`src/rtl/tmr_pkg.sv`:
```
// Shared constants for the IOBUS timer/interrupt block.
//   Register offsets are word indices (ADDR[3:2]) within the 16-byte window.
//   CTRL bit indices select EN, RELOAD and IE within the CTRL register.
package tmr_pkg;

  localparam logic [1:0] TMR_OFF_CTRL   = 2'd0;
  localparam logic [1:0] TMR_OFF_LOAD   = 2'd1;
  localparam logic [1:0] TMR_OFF_COUNT  = 2'd2;
  localparam logic [1:0] TMR_OFF_STATUS = 2'd3;

  localparam int unsigned TMR_CTRL_EN     = 0;
  localparam int unsigned TMR_CTRL_RELOAD = 1;
  localparam int unsigned TMR_CTRL_IE     = 2;

endpackage

```
`src/rtl/iobus_timer_intc_if.sv`:
```
// MCU IOBUS as seen by a peripheral.
//   TMR_IOBUS_ADDR : byte address from the MCU
//   TMR_IOBUS_OUT  : write data
//   TMR_IOBUS_WR   : one-cycle write strobe
//   TMR_IOBUS_IN   : read data returned by the peripheral
// master: the MCU side; slave: the peripheral side.
interface iobus_timer_intc_if;

  logic [31:0] TMR_IOBUS_ADDR;
  logic [31:0] TMR_IOBUS_OUT;
  logic        TMR_IOBUS_WR;
  logic [31:0] TMR_IOBUS_IN;

  modport master (
    output TMR_IOBUS_ADDR,
    output TMR_IOBUS_OUT,
    output TMR_IOBUS_WR,
    input  TMR_IOBUS_IN
  );

  modport slave (
    input  TMR_IOBUS_ADDR,
    input  TMR_IOBUS_OUT,
    input  TMR_IOBUS_WR,
    output TMR_IOBUS_IN
  );

endinterface

```
`src/rtl/iobus_tmr_prescaler.sv`:
```
// Clock prescaler for the timer: counts 0..PRESCALE_DIV-1 while enabled and
// emits a one-cycle tick on the last count.
//   clk, rst_n : clock and asynchronous active-low reset
//   en         : count enable; counter holds 0 while low
//   restart    : force the counter back to 0
//   tick       : high in the cycle where the counter equals PRESCALE_DIV-1
module iobus_tmr_prescaler #(
  parameter int unsigned PRESCALE_DIV = 16
) (
  input  logic clk,
  input  logic rst_n,
  input  logic en,
  input  logic restart,
  output logic tick
);

  localparam int unsigned CntW = (PRESCALE_DIV > 1) ? $clog2(PRESCALE_DIV) : 1;
  localparam logic [CntW-1:0] MaxCnt = CntW'(PRESCALE_DIV - 1);

  logic [CntW-1:0] cnt_q, cnt_d;

  assign tick = en && (cnt_q == MaxCnt);

  always_comb begin
    cnt_d = cnt_q + CntW'(1);
    if (!en || restart || tick) begin
      cnt_d = '0;
    end
  end

  always_ff @(posedge clk or negedge rst_n) begin
    if (!rst_n) begin
      cnt_q <= '0;
    end else begin
      cnt_q <= cnt_d;
    end
  end

endmodule

```
`src/rtl/iobus_timer_intc.sv`:
```
// Memory-mapped countdown timer with level interrupt on the MCU IOBUS.
//   TMR_clk, TMR_RST_n : clock and asynchronous active-low reset
//   bus                : IOBUS slave (address, write data, write strobe, read data)
//   TMR_INTR           : PEND & IE, level interrupt to the MCU
// Registers: 0x0 CTRL {IE,RELOAD,EN}, 0x4 LOAD, 0x8 COUNT (ro), 0xC STATUS {PEND} (w1c).
module iobus_timer_intc
  import tmr_pkg::*;
#(
  parameter logic [31:0] BASE_ADDR    = 32'h1100_0300,
  parameter int unsigned PRESCALE_DIV = 16,
  parameter int unsigned CNT_W        = 32
) (
  input  logic                 TMR_clk,
  input  logic                 TMR_RST_n,
  iobus_timer_intc_if.slave    bus,
  output logic                 TMR_INTR
);

  logic             en_q, en_d, reload_q, reload_d, ie_q, ie_d, pend_q, pend_d;
  logic [CNT_W-1:0] load_q, load_d, count_q, count_d;
  logic             hit, wr_ctrl, wr_load, wr_status;
  logic [1:0]       off;
  logic             restart, tick, tick_eff;
  logic [31:0]      wdata;
  logic             unused_bits;

  assign wdata       = bus.TMR_IOBUS_OUT;
  assign hit         = (bus.TMR_IOBUS_ADDR[31:4] == BASE_ADDR[31:4]);
  assign off         = bus.TMR_IOBUS_ADDR[3:2];
  assign wr_ctrl     = bus.TMR_IOBUS_WR && hit && (off == TMR_OFF_CTRL);
  assign wr_load     = bus.TMR_IOBUS_WR && hit && (off == TMR_OFF_LOAD);
  assign wr_status   = bus.TMR_IOBUS_WR && hit && (off == TMR_OFF_STATUS);
  assign unused_bits = ^{bus.TMR_IOBUS_ADDR[1:0], wdata};

  // Prescaler restarts only on an EN 0->1 transition written by software.
  assign restart = wr_ctrl && wdata[TMR_CTRL_EN] && !en_q;

  // A CTRL write that clears EN swallows a coincident tick.
  assign tick_eff = tick && !(wr_ctrl && !wdata[TMR_CTRL_EN]);

  iobus_tmr_prescaler #(
    .PRESCALE_DIV (PRESCALE_DIV)
  ) u_prescaler (
    .clk     (TMR_clk),
    .rst_n   (TMR_RST_n),
    .en      (en_q),
    .restart (restart),
    .tick    (tick)
  );

  always_comb begin
    en_d     = en_q;
    reload_d = reload_q;
    ie_d     = ie_q;
    pend_d   = pend_q;
    load_d   = load_q;
    count_d  = count_q;

    // Clear first so a coincident expiry below wins.
    if (wr_status && wdata[0]) begin
      pend_d = 1'b0;
    end

    if (tick_eff) begin
      if (count_q != '0) begin
        count_d = count_q - CNT_W'(1);
      end else begin
        pend_d = 1'b1;
        if (reload_q) begin
          count_d = load_q;
        end else begin
          en_d = 1'b0;
        end
      end
    end

    if (wr_ctrl) begin
      en_d     = wdata[TMR_CTRL_EN];
      reload_d = wdata[TMR_CTRL_RELOAD];
      ie_d     = wdata[TMR_CTRL_IE];
    end

    // LOAD write overrides any decrement or reload in the same edge.
    if (wr_load) begin
      load_d  = wdata[CNT_W-1:0];
      count_d = wdata[CNT_W-1:0];
    end
  end

  always_ff @(posedge TMR_clk or negedge TMR_RST_n) begin
    if (!TMR_RST_n) begin
      en_q     <= 1'b0;
      reload_q <= 1'b0;
      ie_q     <= 1'b0;
      pend_q   <= 1'b0;
      load_q   <= '0;
      count_q  <= '0;
    end else begin
      en_q     <= en_d;
      reload_q <= reload_d;
      ie_q     <= ie_d;
      pend_q   <= pend_d;
      load_q   <= load_d;
      count_q  <= count_d;
    end
  end

  always_comb begin
    bus.TMR_IOBUS_IN = '0;
    if (hit) begin
      case (off)
        TMR_OFF_CTRL:   bus.TMR_IOBUS_IN = {29'd0, ie_q, reload_q, en_q};
        TMR_OFF_LOAD:   bus.TMR_IOBUS_IN = 32'(load_q);
        TMR_OFF_COUNT:  bus.TMR_IOBUS_IN = 32'(count_q);
        default:        bus.TMR_IOBUS_IN = {31'd0, pend_q};
      endcase
    end
  end

  assign TMR_INTR = pend_q && ie_q;

endmodule

```
`src/flat_wrapper.sv`:
```
// flat-port wrapper written by rule: the top's interface ports become plain ports
module iobus_timer_intc_flat import tmr_pkg::*;
#(
  parameter logic [31:0] BASE_ADDR    = 32'h1100_0300,
  parameter int unsigned PRESCALE_DIV = 16,
  parameter int unsigned CNT_W        = 32
)
  (TMR_clk, TMR_RST_n, TMR_INTR, bus_TMR_IOBUS_ADDR, bus_TMR_IOBUS_OUT, bus_TMR_IOBUS_WR, bus_TMR_IOBUS_IN);
  iobus_timer_intc_if bus_i ();
  input  logic TMR_clk;
  input  logic TMR_RST_n;
  output logic TMR_INTR;
  input wire logic [$bits(bus_i.TMR_IOBUS_ADDR)-1:0] bus_TMR_IOBUS_ADDR;
  input wire logic [$bits(bus_i.TMR_IOBUS_OUT)-1:0] bus_TMR_IOBUS_OUT;
  input wire logic [$bits(bus_i.TMR_IOBUS_WR)-1:0] bus_TMR_IOBUS_WR;
  output wire logic [$bits(bus_i.TMR_IOBUS_IN)-1:0] bus_TMR_IOBUS_IN;
  assign bus_i.TMR_IOBUS_ADDR = bus_TMR_IOBUS_ADDR;
  assign bus_i.TMR_IOBUS_OUT = bus_TMR_IOBUS_OUT;
  assign bus_i.TMR_IOBUS_WR = bus_TMR_IOBUS_WR;
  assign bus_TMR_IOBUS_IN = bus_i.TMR_IOBUS_IN;
  iobus_timer_intc #(.BASE_ADDR(BASE_ADDR), .PRESCALE_DIV(PRESCALE_DIV), .CNT_W(CNT_W)) u_core (.TMR_clk(TMR_clk), .TMR_RST_n(TMR_RST_n), .bus(bus_i), .TMR_INTR(TMR_INTR));
endmodule
```
`config.mk`:
```
export PLATFORM = ihp-sg13g2
export DESIGN_NAME = iobus_timer_intc_flat
export DESIGN_NICKNAME = d
export VERILOG_FILES = /design/src/rtl/tmr_pkg.sv /design/src/rtl/iobus_timer_intc_if.sv /design/src/rtl/iobus_tmr_prescaler.sv /design/src/rtl/iobus_timer_intc.sv /design/src/flat_wrapper.sv
export SDC_FILE = /design/constraint.sdc
export NUM_CORES = 1
export LEC_CHECK = 0
export BUFFER_PORTS_ARGS = -buffer_cell sg13g2_buf_4
export CAP_MARGIN = 10
export CORE_MARGIN = 30
export CORE_UTILIZATION = 45
export DETAILED_ROUTE_END_ITERATION = 8
export GPL_TIMING_DRIVEN = 0
export PLACE_DENSITY = 0.68
export REMOVE_ABC_BUFFERS = 1
export SYNTH_ARGS = -nofsm -noshare
export SYNTH_HDL_FRONTEND = slang
export SYNTH_SLANG_ARGS = --single-unit
```
`constraint.sdc`:
```
create_clock -name TMR_clk -period 1.6 [get_ports TMR_clk]
set_input_delay 0.08 -clock TMR_clk [delete_from_list [all_inputs] [get_ports TMR_clk]]
set_output_delay 0.08 -clock TMR_clk [all_outputs]
set_load 0.02 [all_outputs]
```
### Word level (Yosys, flattened, before mapping)

Index checks and enable logic that the tools add are counted.

| cells by class | value |
|---|---|
| $add $sub $neg | 2 |
| multiply operators | 0 |
| div/mod/pow operators | 0 |
| order comparisons | 0 |
| equal/unequal tests | 7 |
| shifts and indexed selects | 0 |
| muxes and demuxes | 14 |
| bitwise operators | 0 |
| reduce and logical (&&, ||, !) cells | 23 |

Operators with widths:

| operator | number |
|---|---|
| $mux W32 | 5 |
| $pmux W32 S3 | 1 |
| $reduce_bool A32 Y1 | 1 |
| $sub A32 B1 Y32 const B | 1 |
| $eq A28 B25 Y1 const B | 1 |
| $logic_and A1 B1 Y1 | 11 |
| $mux W1 | 7 |
| $add A4 B1 Y4 const B | 1 |
| $eq A2 B2 Y1 const B | 2 |
| $eq A4 B4 Y1 const B | 1 |
| $mux W4 | 1 |
| $reduce_bool A2 Y1 | 2 |
| $logic_not A1 Y1 | 3 |
| $reduce_and A3 Y1 | 1 |
| $reduce_bool A3 Y1 | 1 |
| $eq A2 B1 Y1 const B | 1 |
| $logic_not A2 Y1 | 1 |
| $logic_or A1 B1 Y1 | 2 |
| $ne A2 B1 Y1 const B | 1 |
| $ne A2 B2 Y1 const B | 1 |
| $reduce_and A2 Y1 | 1 |

| word-level totals | value |
|---|---|
| register bits after elaboration | 72 |
| latch bits | 0 |
| bits in writable memories | 0 |
| ROM bits | 0 |
| input bits | 67 |
| output and inout port bits | 33 |
| memories | 0 |

### Logic depth before layout (Yosys ltp)

Gate-level depths: netlist of the first run.

| depth | value |
|---|---|
| word-level depth | 8 |
| gate-level depth with buffers | 10 |
| mapped depth without buffers | 6 |

### Modules after synthesis

Synthesis of the first run repeated with hierarchy kept, for this count alone.

| unflattened totals | value |
|---|---|
| cell total of the unflattened synthesis | 540 |
| area, all modules | 8,244.7 µm² |

By module, submodules not included:

| module | instances | cells each | area each (µm²) |
|---|---|---|---|
| iobus_timer_intc | 1 | 524 | 7,936.3 |
| iobus_tmr_prescaler | 1 | 16 | 308.4 |

### Least setup slack after synthesis of the first run

OpenSTA, ideal clock, no wires.

| path | value |
|---|---|
| path kind | register to register |
| start | register u_core.count_q[1] |
| end | register u_core.count_q[0] |
| library setup time | 122 ps |
| arrival time | 1,224 ps |
| slack | 255 ps |
| cell stages (with the launch flop) | 9 |
| clock period less this slack | 1,345 ps |
| cells stage by stage | dfrbpq_1 -> buf_8 -> nor4_2 -> nand3_1 -> buf_4 -> nor4_2 -> a21oi_1 -> mux2_1 -> mux2_1 |

| on the way | value |
|---|---|
| cells in the longest elaborated chain, start to end | 4 |

Ends and longest elaborated chain:

| item | RTL line | source |
|---|---|---|
| from (decl) | iobus_timer_intc.sv:20 | `logic [CNT_W-1:0] load_q, load_d, count_q, count_d;` |
| from (signal assigned) | iobus_timer_intc.sv:104 | `count_q <= count_d;` |
| $reduce_bool A32 Y1 (*) | iobus_timer_intc.sv:65 | `if (count_q != '0) begin` |
| $mux W32 | iobus_timer_intc.sv:65 |  |
| $mux W32 | iobus_timer_intc.sv:64 | `if (tick_eff) begin` |
| $mux W32 | iobus_timer_intc.sv:84 | `if (wr_load) begin` |

Every way passes the cells marked *; elsewhere a longest branch is shown, timed or not. The select of a mux whose other input is x is not followed.
A chain may end at the register's enable or synchronous reset.

### Worst setup path after layout of the first run

| path | value |
|---|---|
| start | register u_core.count_q[1] |
| end | register u_core.count_q[29] |

| on the way | value |
|---|---|
| cells in the longest elaborated chain, start to end | 4 |

Ends and longest elaborated chain:

| item | RTL line |
|---|---|
| $sub A32 B1 Y32 / $reduce_bool A32 Y1 (equally long branches) | iobus_timer_intc.sv:66, iobus_timer_intc.sv:65 |
| $mux W32 | iobus_timer_intc.sv:65 |
| $mux W32 | iobus_timer_intc.sv:64 |
| $mux W32 | iobus_timer_intc.sv:84 |

Several ways; a longest one is shown, not always the timed one. The select of a mux whose other input is x is not followed.

==> flow_metrics.env, run 1 <==
export IMPL_outcome="finished, violations left"
export IMPL_failed_checks="max-fanout violations, negative setup slack"
export IMPL_grt_pass1_vias=4798
export IMPL_io_pins=100
export IMPL_vias_per_cell=6.452
export IMPL_place_gp_congestion=0.5046
export IMPL_synth_flop_cell="dfrbpq_1"
export IMPL_finalCritPeriodShare=1.018
export IMPL_antenna_found_initial=0
export IMPL_synth_top_cell_area_share=0.4221
export IMPL_drt_iter0_drc=260
export IMPL_clk_latency_ns=0.34
export IMPL_p_switching_uw=622.3
export IMPL_first_pass_iters=5
export IMPL_cts_root_buf="buf_4"
export IMPL_initial_utilization=0.4650
export IMPL_hpwl_mm=17.69
export IMPL_worstMarginPinSlew_ns=0.3671
export IMPL_timing_final_ws_setup_ns=-0.02872
export IMPL_final_cell_mix="buf_4, buf_1, dfrbpq_1"
export IMPL_irDropWorstVdd_v=0.01219
export IMPL_power_leakage_nw=504.9
export IMPL_num_fill_cells=893
export IMPL_synth_warning_count=1
export IMPL_wl_per_cell_um=32.02
export IMPL_post_synth_num_cell_types=34
export IMPL_fin_area_um2=11400
export IMPL_crit_end="u_core.count_q[29]"
export IMPL_rsz0062_at_grt="true"
export IMPL_switching_share=0.1617
export IMPL_path_class="reg2reg"
export IMPL_port_buffers=97
export IMPL_grt_max_degree=17
export IMPL_clk_pin_slew_ns=0.03
export IMPL_cap_violations=0
export IMPL_finalNetCount=814
export IMPL_drc=0
export IMPL_synth_area_top_cells="dfrbpq_1, mux2_1, o21ai_1, a22oi_1, nor2_1"
export IMPL_ff2ff_setup_slack_ns=-0.03
export IMPL_avgSynthCellArea_um2=15.42
export IMPL_finClkSkew_ns=0.005493
export IMPL_grt_use_total=0.08064
export IMPL_antenna_left=0
export IMPL_power_density_nw_per_um2=337.6
export IMPL_final_util=0.6345
export IMPL_finalMaxSlewViolations=0
export IMPL_comb_power_share=0.061
export IMPL_cts_tree="done"
export IMPL_synth_seq_cells=72
export IMPL_p_clk_frac=0.337
export IMPL_cts_sinks=72
export IMPL_cts_htree_levels=4
export IMPL_num_vias=4858
export IMPL_die_y_um=196.3
export IMPL_cp_max_fo=8
export IMPL_reg2reg_depth=11
export IMPL_grt_pass1_wl_mm=35.23
export IMPL_hp_class="in2reg"
export IMPL_drv_fanout=1
export IMPL_ys_seq_area_frac=0.4221
export IMPL_rows=35
export IMPL_tap_cells=0
export IMPL_final_common_cell="buf_4"
export IMPL_power_frac_seq=0.602
export IMPL_arrival_ns=1.83
export IMPL_areaGrowthSynthToFinish_pct=36.45
export IMPL_crit_required_ns=1.80
export IMPL_synth_area_leader_cell="dfrbpq_1"
export IMPL_drive_above_1_share=0.2603
export IMPL_hold_violations=0
export IMPL_critPathCaptureType="register"
export IMPL_fp_dieW_um=196.3
export IMPL_cts_path_max_buffers=2
export IMPL_period_minus_slack_ns=1.629
export IMPL_dpl_cell_area_um2=9631
export IMPL_hold_ws_ns=0.08639
export IMPL_overflow=0
export IMPL_dieArea_um2=38520
export IMPL_setup_viol_count_final=8
export IMPL_wl_mm=24.11
export IMPL_p_int_mw=3.227
export IMPL_syn_inst=542
export IMPL_antennaDiodeCount=0
export IMPL_r2r_end="u_core.count_q[29]"
export IMPL_crit_path_start="u_core.count_q[1]"
export IMPL_cts_buffers=17
export IMPL_crit_path_start_kind="register"
export IMPL_slew_headroom=0.8536
export IMPL_syn_cell_area_um2=8357
export IMPL_fmax_mhz=614.0
export IMPL_r2r_start="u_core.count_q[1]"
export IMPL_core_region_area_um2=17970
## power by group through the flow
stage | Combinational (mW) | Clock [mW] | Sequential [mW]
global placement | 0.164 | 0 | 2.34
floorplan | 0.0329 | 0 | 2.34
global route | 0.250 | 1.38 | 2.32
finish | 0.235 | 1.30 | 2.32
CTS | 0.234 | 1.31 | 2.32
detailed placement | 0.180 | 0 | 2.34
## kinds of logic (layout without fill, tap and decap cells)
| logic type | count (synthesis) | count (layout) | share of synthesized area |
|---|---|---|---|
| and+or+nand+nor | 227 | 227 | 0.2599 |
| AOI/OAI and AO/OA | 123 | 123 | 0.1483 |
| buffers and inverters | 81 | 292 | 0.08729 |
| DFF | 72 | 72 | 0.4221 |
| muxes | 28 | 28 | 0.06319 |
| xor gates and xnor gates | 11 | 11 | 0.01911 |
## synthesized netlist by cell type (8+ instances only)
cell type	n
a21oi_1	15
a22oi_1	44
and2_1	10
buf_1	21
buf_2	9
buf_8	9
dfrbpq_1	72
inv_1	36
mux2_1	27
nand2_1	43
nand2b_1	10
nand3_1	33
nand4_1	8
nor2_1	48
nor2b_1	17
nor3_1	14
nor4_1	8
nor4_2	11
o21ai_1	54
## sequential cells by signal (all words and copies together) (netlist names)
| name | flops |
|---|---|
| u_core.en_q | 1 |
| u_core.u_prescaler.cnt_q | 4 |
| u_core.ie_q | 1 |
| u_core.pend_q | 1 |
| u_core.count_q | 32 |
| u_core.load_q | 32 |
| u_core.reload_q | 1 |
## cell type report
class,count,area [um2],share of cell area
Inverter,36,196.0,0.01718
Clock inverter,8,43.55,0.003819
Timing Repair Buffer,231,3012,0.2641
Sequential cell,72,3542,0.3106
Clock buffer,17,391.9,0.03437
Multi-Input combinational cell,389,4218,0.3699
## how the worst min path moves through the flow
| stage | start | endpoint | slack [ns] | depth (start not counted) |
|---|---|---|---|---|
| floorplan | TMR_RST_n | u_core.count_q[0] | 0.18 | 0 |
| global placement | bus_TMR_IOBUS_OUT[6] | u_core.load_q[6] | 0.25 | 3 |
| detailed placement | bus_TMR_IOBUS_OUT[5] | u_core.load_q[5] | 0.25 | 3 |
| CTS | bus_TMR_IOBUS_WR | u_core.en_q | 0.06 | 5 |
| global route | bus_TMR_IOBUS_WR | u_core.en_q | 0.09 | 5 |
| finish | bus_TMR_IOBUS_WR | u_core.reload_q | 0.09 | 5 |
## metrics by stage
| step | setup slack [ns] | power (mW) | std cells | setup TNS, ns |
|---|---|---|---|---|
| after floorplan | -0.4299 | 2.374 | 497 | -14.25 |
| after global routing | -0.07111 | 3.943 | 753 | -1.006 |
| after detailed placement | -0.6076 | 2.520 | 649 | -23.03 |
| final | -0.02872 | 3.850 | 753 | -0.1110 |
| after CTS | 0.009185 | 3.856 | 738 | 0 |
| after global placement | -1.306 | 2.504 | 594 | -78.89 |
## critical path: stages (launching register included)
cell,delay [ns]
dfrbpq_2,0.19
nor4_2,0.22
buf_1,0.12
buf_2,0.08
and3_2,0.14
nand4_1,0.12
buf_1,0.11
buf_1,0.07
and3_2,0.12
buf_8,0.10
mux2_1,0.13
o21ai_1,0.09
## what timing repair did
item                                    in CTS  in global routing
endpoints found under the hold margin       65                  0
hold buffers                                33                  0
gates cloned                                 0                  0
setup buffers                               37                 19
endpoints found under the setup margin      57                 46
gates resized for setup                     38                 44
pin swaps                                   12                 21
## layer usage
layer,wire (um),GRT usage
Metal5,0,0
Metal4,1522,0.001249
Metal3,9917,0.1206
Metal2,12670,0.2107
(Power assumes the default switching activity.)
==> run 2, diff against run 1 <==
--- a/config.mk
+++ b/config.mk
@@ -13,6 +13,8 @@
 export GPL_TIMING_DRIVEN = 0
 export PLACE_DENSITY = 0.68
 export REMOVE_ABC_BUFFERS = 1
+export SETUP_SLACK_MARGIN = 0.2
+export SKIP_LAST_GASP = 1
 export SYNTH_ARGS = -nofsm -noshare
 export SYNTH_HDL_FRONTEND = slang
 export SYNTH_SLANG_ARGS = --single-unit
==> flow_metrics.env, run 2 (synthesis results as in run 1) <==
export IMPL_critPathCaptureType="register"
export IMPL_first_pass_iters=4
export IMPL_cap_violations=0
export IMPL_irDropWorstVdd_v=0.01281
export IMPL_power_leakage_nw=494.7
export IMPL_vias_per_cell=6.561
export IMPL_antenna_left=0
export IMPL_setup_viol_count_final=20
export IMPL_dieArea_um2=38520
export IMPL_p_int_mw=3.229
export IMPL_grt_pass1_vias=4966
export IMPL_hp_class="in2reg"
export IMPL_hpwl_mm=17.69
export IMPL_cts_htree_levels=4
export IMPL_place_inst=649
export IMPL_num_vias=5065
export IMPL_timing_final_ws_setup_ns=-0.1538
export IMPL_overflow=0
export IMPL_p_clk_frac=0.336
export IMPL_drv_fanout=1
export IMPL_cts_tree="done"
export IMPL_cp_max_fo=3
export IMPL_rsz0062_at_grt="true"
export IMPL_hold_violations=0
export IMPL_finalNetCount=833
export IMPL_final_util=0.6538
export IMPL_die_y_um=196.3
export IMPL_wl_per_cell_um=32.06
export IMPL_failed_checks="max-fanout violations, negative setup slack"
export IMPL_areaGrowthSynthToFinish_pct=40.60
export IMPL_finalCritPeriodShare=1.096
export IMPL_crit_path_start="u_core.count_q[2]"
export IMPL_port_buffers=97
export IMPL_cts_sinks=72
export IMPL_period_minus_slack_ns=1.754
export IMPL_initial_utilization=0.4650
export IMPL_clk_latency_ns=0.34
export IMPL_num_fill_cells=855
export IMPL_drc=0
export IMPL_crit_path_start_kind="register"
export IMPL_drive_above_1_share=0.2707
export IMPL_switching_share=0.1609
export IMPL_slew_headroom=0.8629
export IMPL_fmax_mhz=570.2
export IMPL_cts_root_buf="buf_4"
export IMPL_place_gp_congestion=0.5046
export IMPL_reg_largest_list="u_core.count_q x32, u_core.load_q x32, u_core.u_prescaler.cnt_q x4"
export IMPL_crit_required_ns=1.81
export IMPL_reg2reg_depth=14
export IMPL_core_region_area_um2=17970
export IMPL_fin_setup_tns_ns=-1.153
export IMPL_power_frac_seq=0.602
export IMPL_arrival_ns=1.96
export IMPL_cts_buffers=17
export IMPL_io_pins=100
export IMPL_r2r_end="u_core.count_q[6]"
export IMPL_worstMarginPinSlew_ns=0.3437
export IMPL_min_from="bus_TMR_IOBUS_WR"
export IMPL_comb_power_share=0.062
export IMPL_tap_cells=0
export IMPL_dp_slack_ns=-0.6076
export IMPL_antenna_found_initial=0
export IMPL_outcome="finished, violations left"
export IMPL_power_density_nw_per_um2=327.6
export IMPL_fp_dieW_um=196.3
export IMPL_cts_path_max_buffers=2
export IMPL_drt_iter0_drc=290
export IMPL_clk_pin_slew_ns=0.03
export IMPL_min_to="u_core.en_q"
export IMPL_p_switching_uw=619.4
export IMPL_finalMaxSlewViolations=0
export IMPL_hold_ws_ns=0.09022
export IMPL_final_common_cell="buf_4"
export IMPL_finalNonFillerCells=772
export IMPL_antennaDiodeCount=0
export IMPL_path_class="reg2reg"
export IMPL_ff2ff_setup_slack_ns=-0.15
export IMPL_wl_mm=24.75
export IMPL_final_cell_mix="buf_4, buf_1, dfrbpq_1"
export IMPL_grt_pass1_wl_mm=36.53
export IMPL_grt_use_total=0.08339
export IMPL_finClkSkew_ns=0.009652
export IMPL_rows=35
export IMPL_grt_max_degree=17
export IMPL_r2r_start="u_core.count_q[2]"
export IMPL_hold_path_depth=5
-- run 2: worst max-delay path, cell delays in order, from the launching register on --
cell and delay, ns:
dfrbpq_2 0.19, nor4_2 0.23, buf_1 0.12, buf_2 0.08, and3_2 0.14, nand4_1 0.12
buf_1 0.10, buf_1 0.07, buf_1 0.07, buf_1 0.08, buf_2 0.09, buf_8 0.08
and4_2 0.10, and2_1 0.09, o21ai_1 0.07
-- run 2: repair_timing --
action | CTS | global route
gates cloned | 0 | 0
setup buffers | 56 | 9
gates resized for setup | 89 | 23
endpoints found under the hold margin | 65 | 0
pin swaps | 30 | 19
hold buffers | 33 | 0
setup endpoints to repair | 91 | 60
-- run 2: layout make-up --
| cell class | instances | area [um2] | area share |
|---|---|---|---|
| multi-input combinational | 389 | 4226 | 0.3596 |
| sequential | 72 | 3538 | 0.3011 |
| timing repair buffer | 250 | 3353 | 0.2854 |
| clock buffer | 17 | 391.9 | 0.03335 |
| inverter | 36 | 197.8 | 0.01683 |
| clock inverter | 8 | 43.55 | 0.003706 |
-- run 2: power groups by stage --
stage	Combinational, mW	Clock [mW]	Sequential (mW)
final	0.239	1.29	2.32
after global routing	0.254	1.38	2.31
after detailed placement	0.180	0	2.34
after floorplan	0.0329	0	2.34
after CTS	0.235	1.31	2.32
after global placement	0.164	0	2.34
-- run 2: per-stage QoR --
| stage | total power [mW] | area [um2] |
|---|---|---|
| floorplan | 2.374 | 7824 |
| global placement | 2.504 | 9232 |
| detailed placement | 2.520 | 9631 |
| CTS | 3.858 | 11560 |
| global route | 3.950 | 11750 |
| finish | 3.849 | 11750 |
-- run 2: worst max-delay path by stage --
| stage | to | depth (start not counted) | slack (ns) |
|---|---|---|---|
| 2_1_floorplan | u_core.count_q[17] | 6 | -0.43 |
| 3_3_place_gp | u_core.count_q[17] | 7 | -1.31 |
| 3_5_place_dp | u_core.count_q[0] | 9 | -0.61 |
| 4_1_cts | u_core.count_q[9] | 14 | -0.07 |
| 5_1_grt | u_core.count_q[6] | 14 | -0.20 |
| 6_report | u_core.count_q[6] | 14 | -0.15 |
-- run 2: metal layers --
metal | global-route usage | vias to the layer above | routed length (um)
Metal5 | 0 | - | 36
Metal4 | 0.003747 | 5 | 1774
Metal3 | 0.1232 | 265 | 10240
Metal2 | 0.2174 | 2370 | 12700
Metal1 | - | 2425 | -
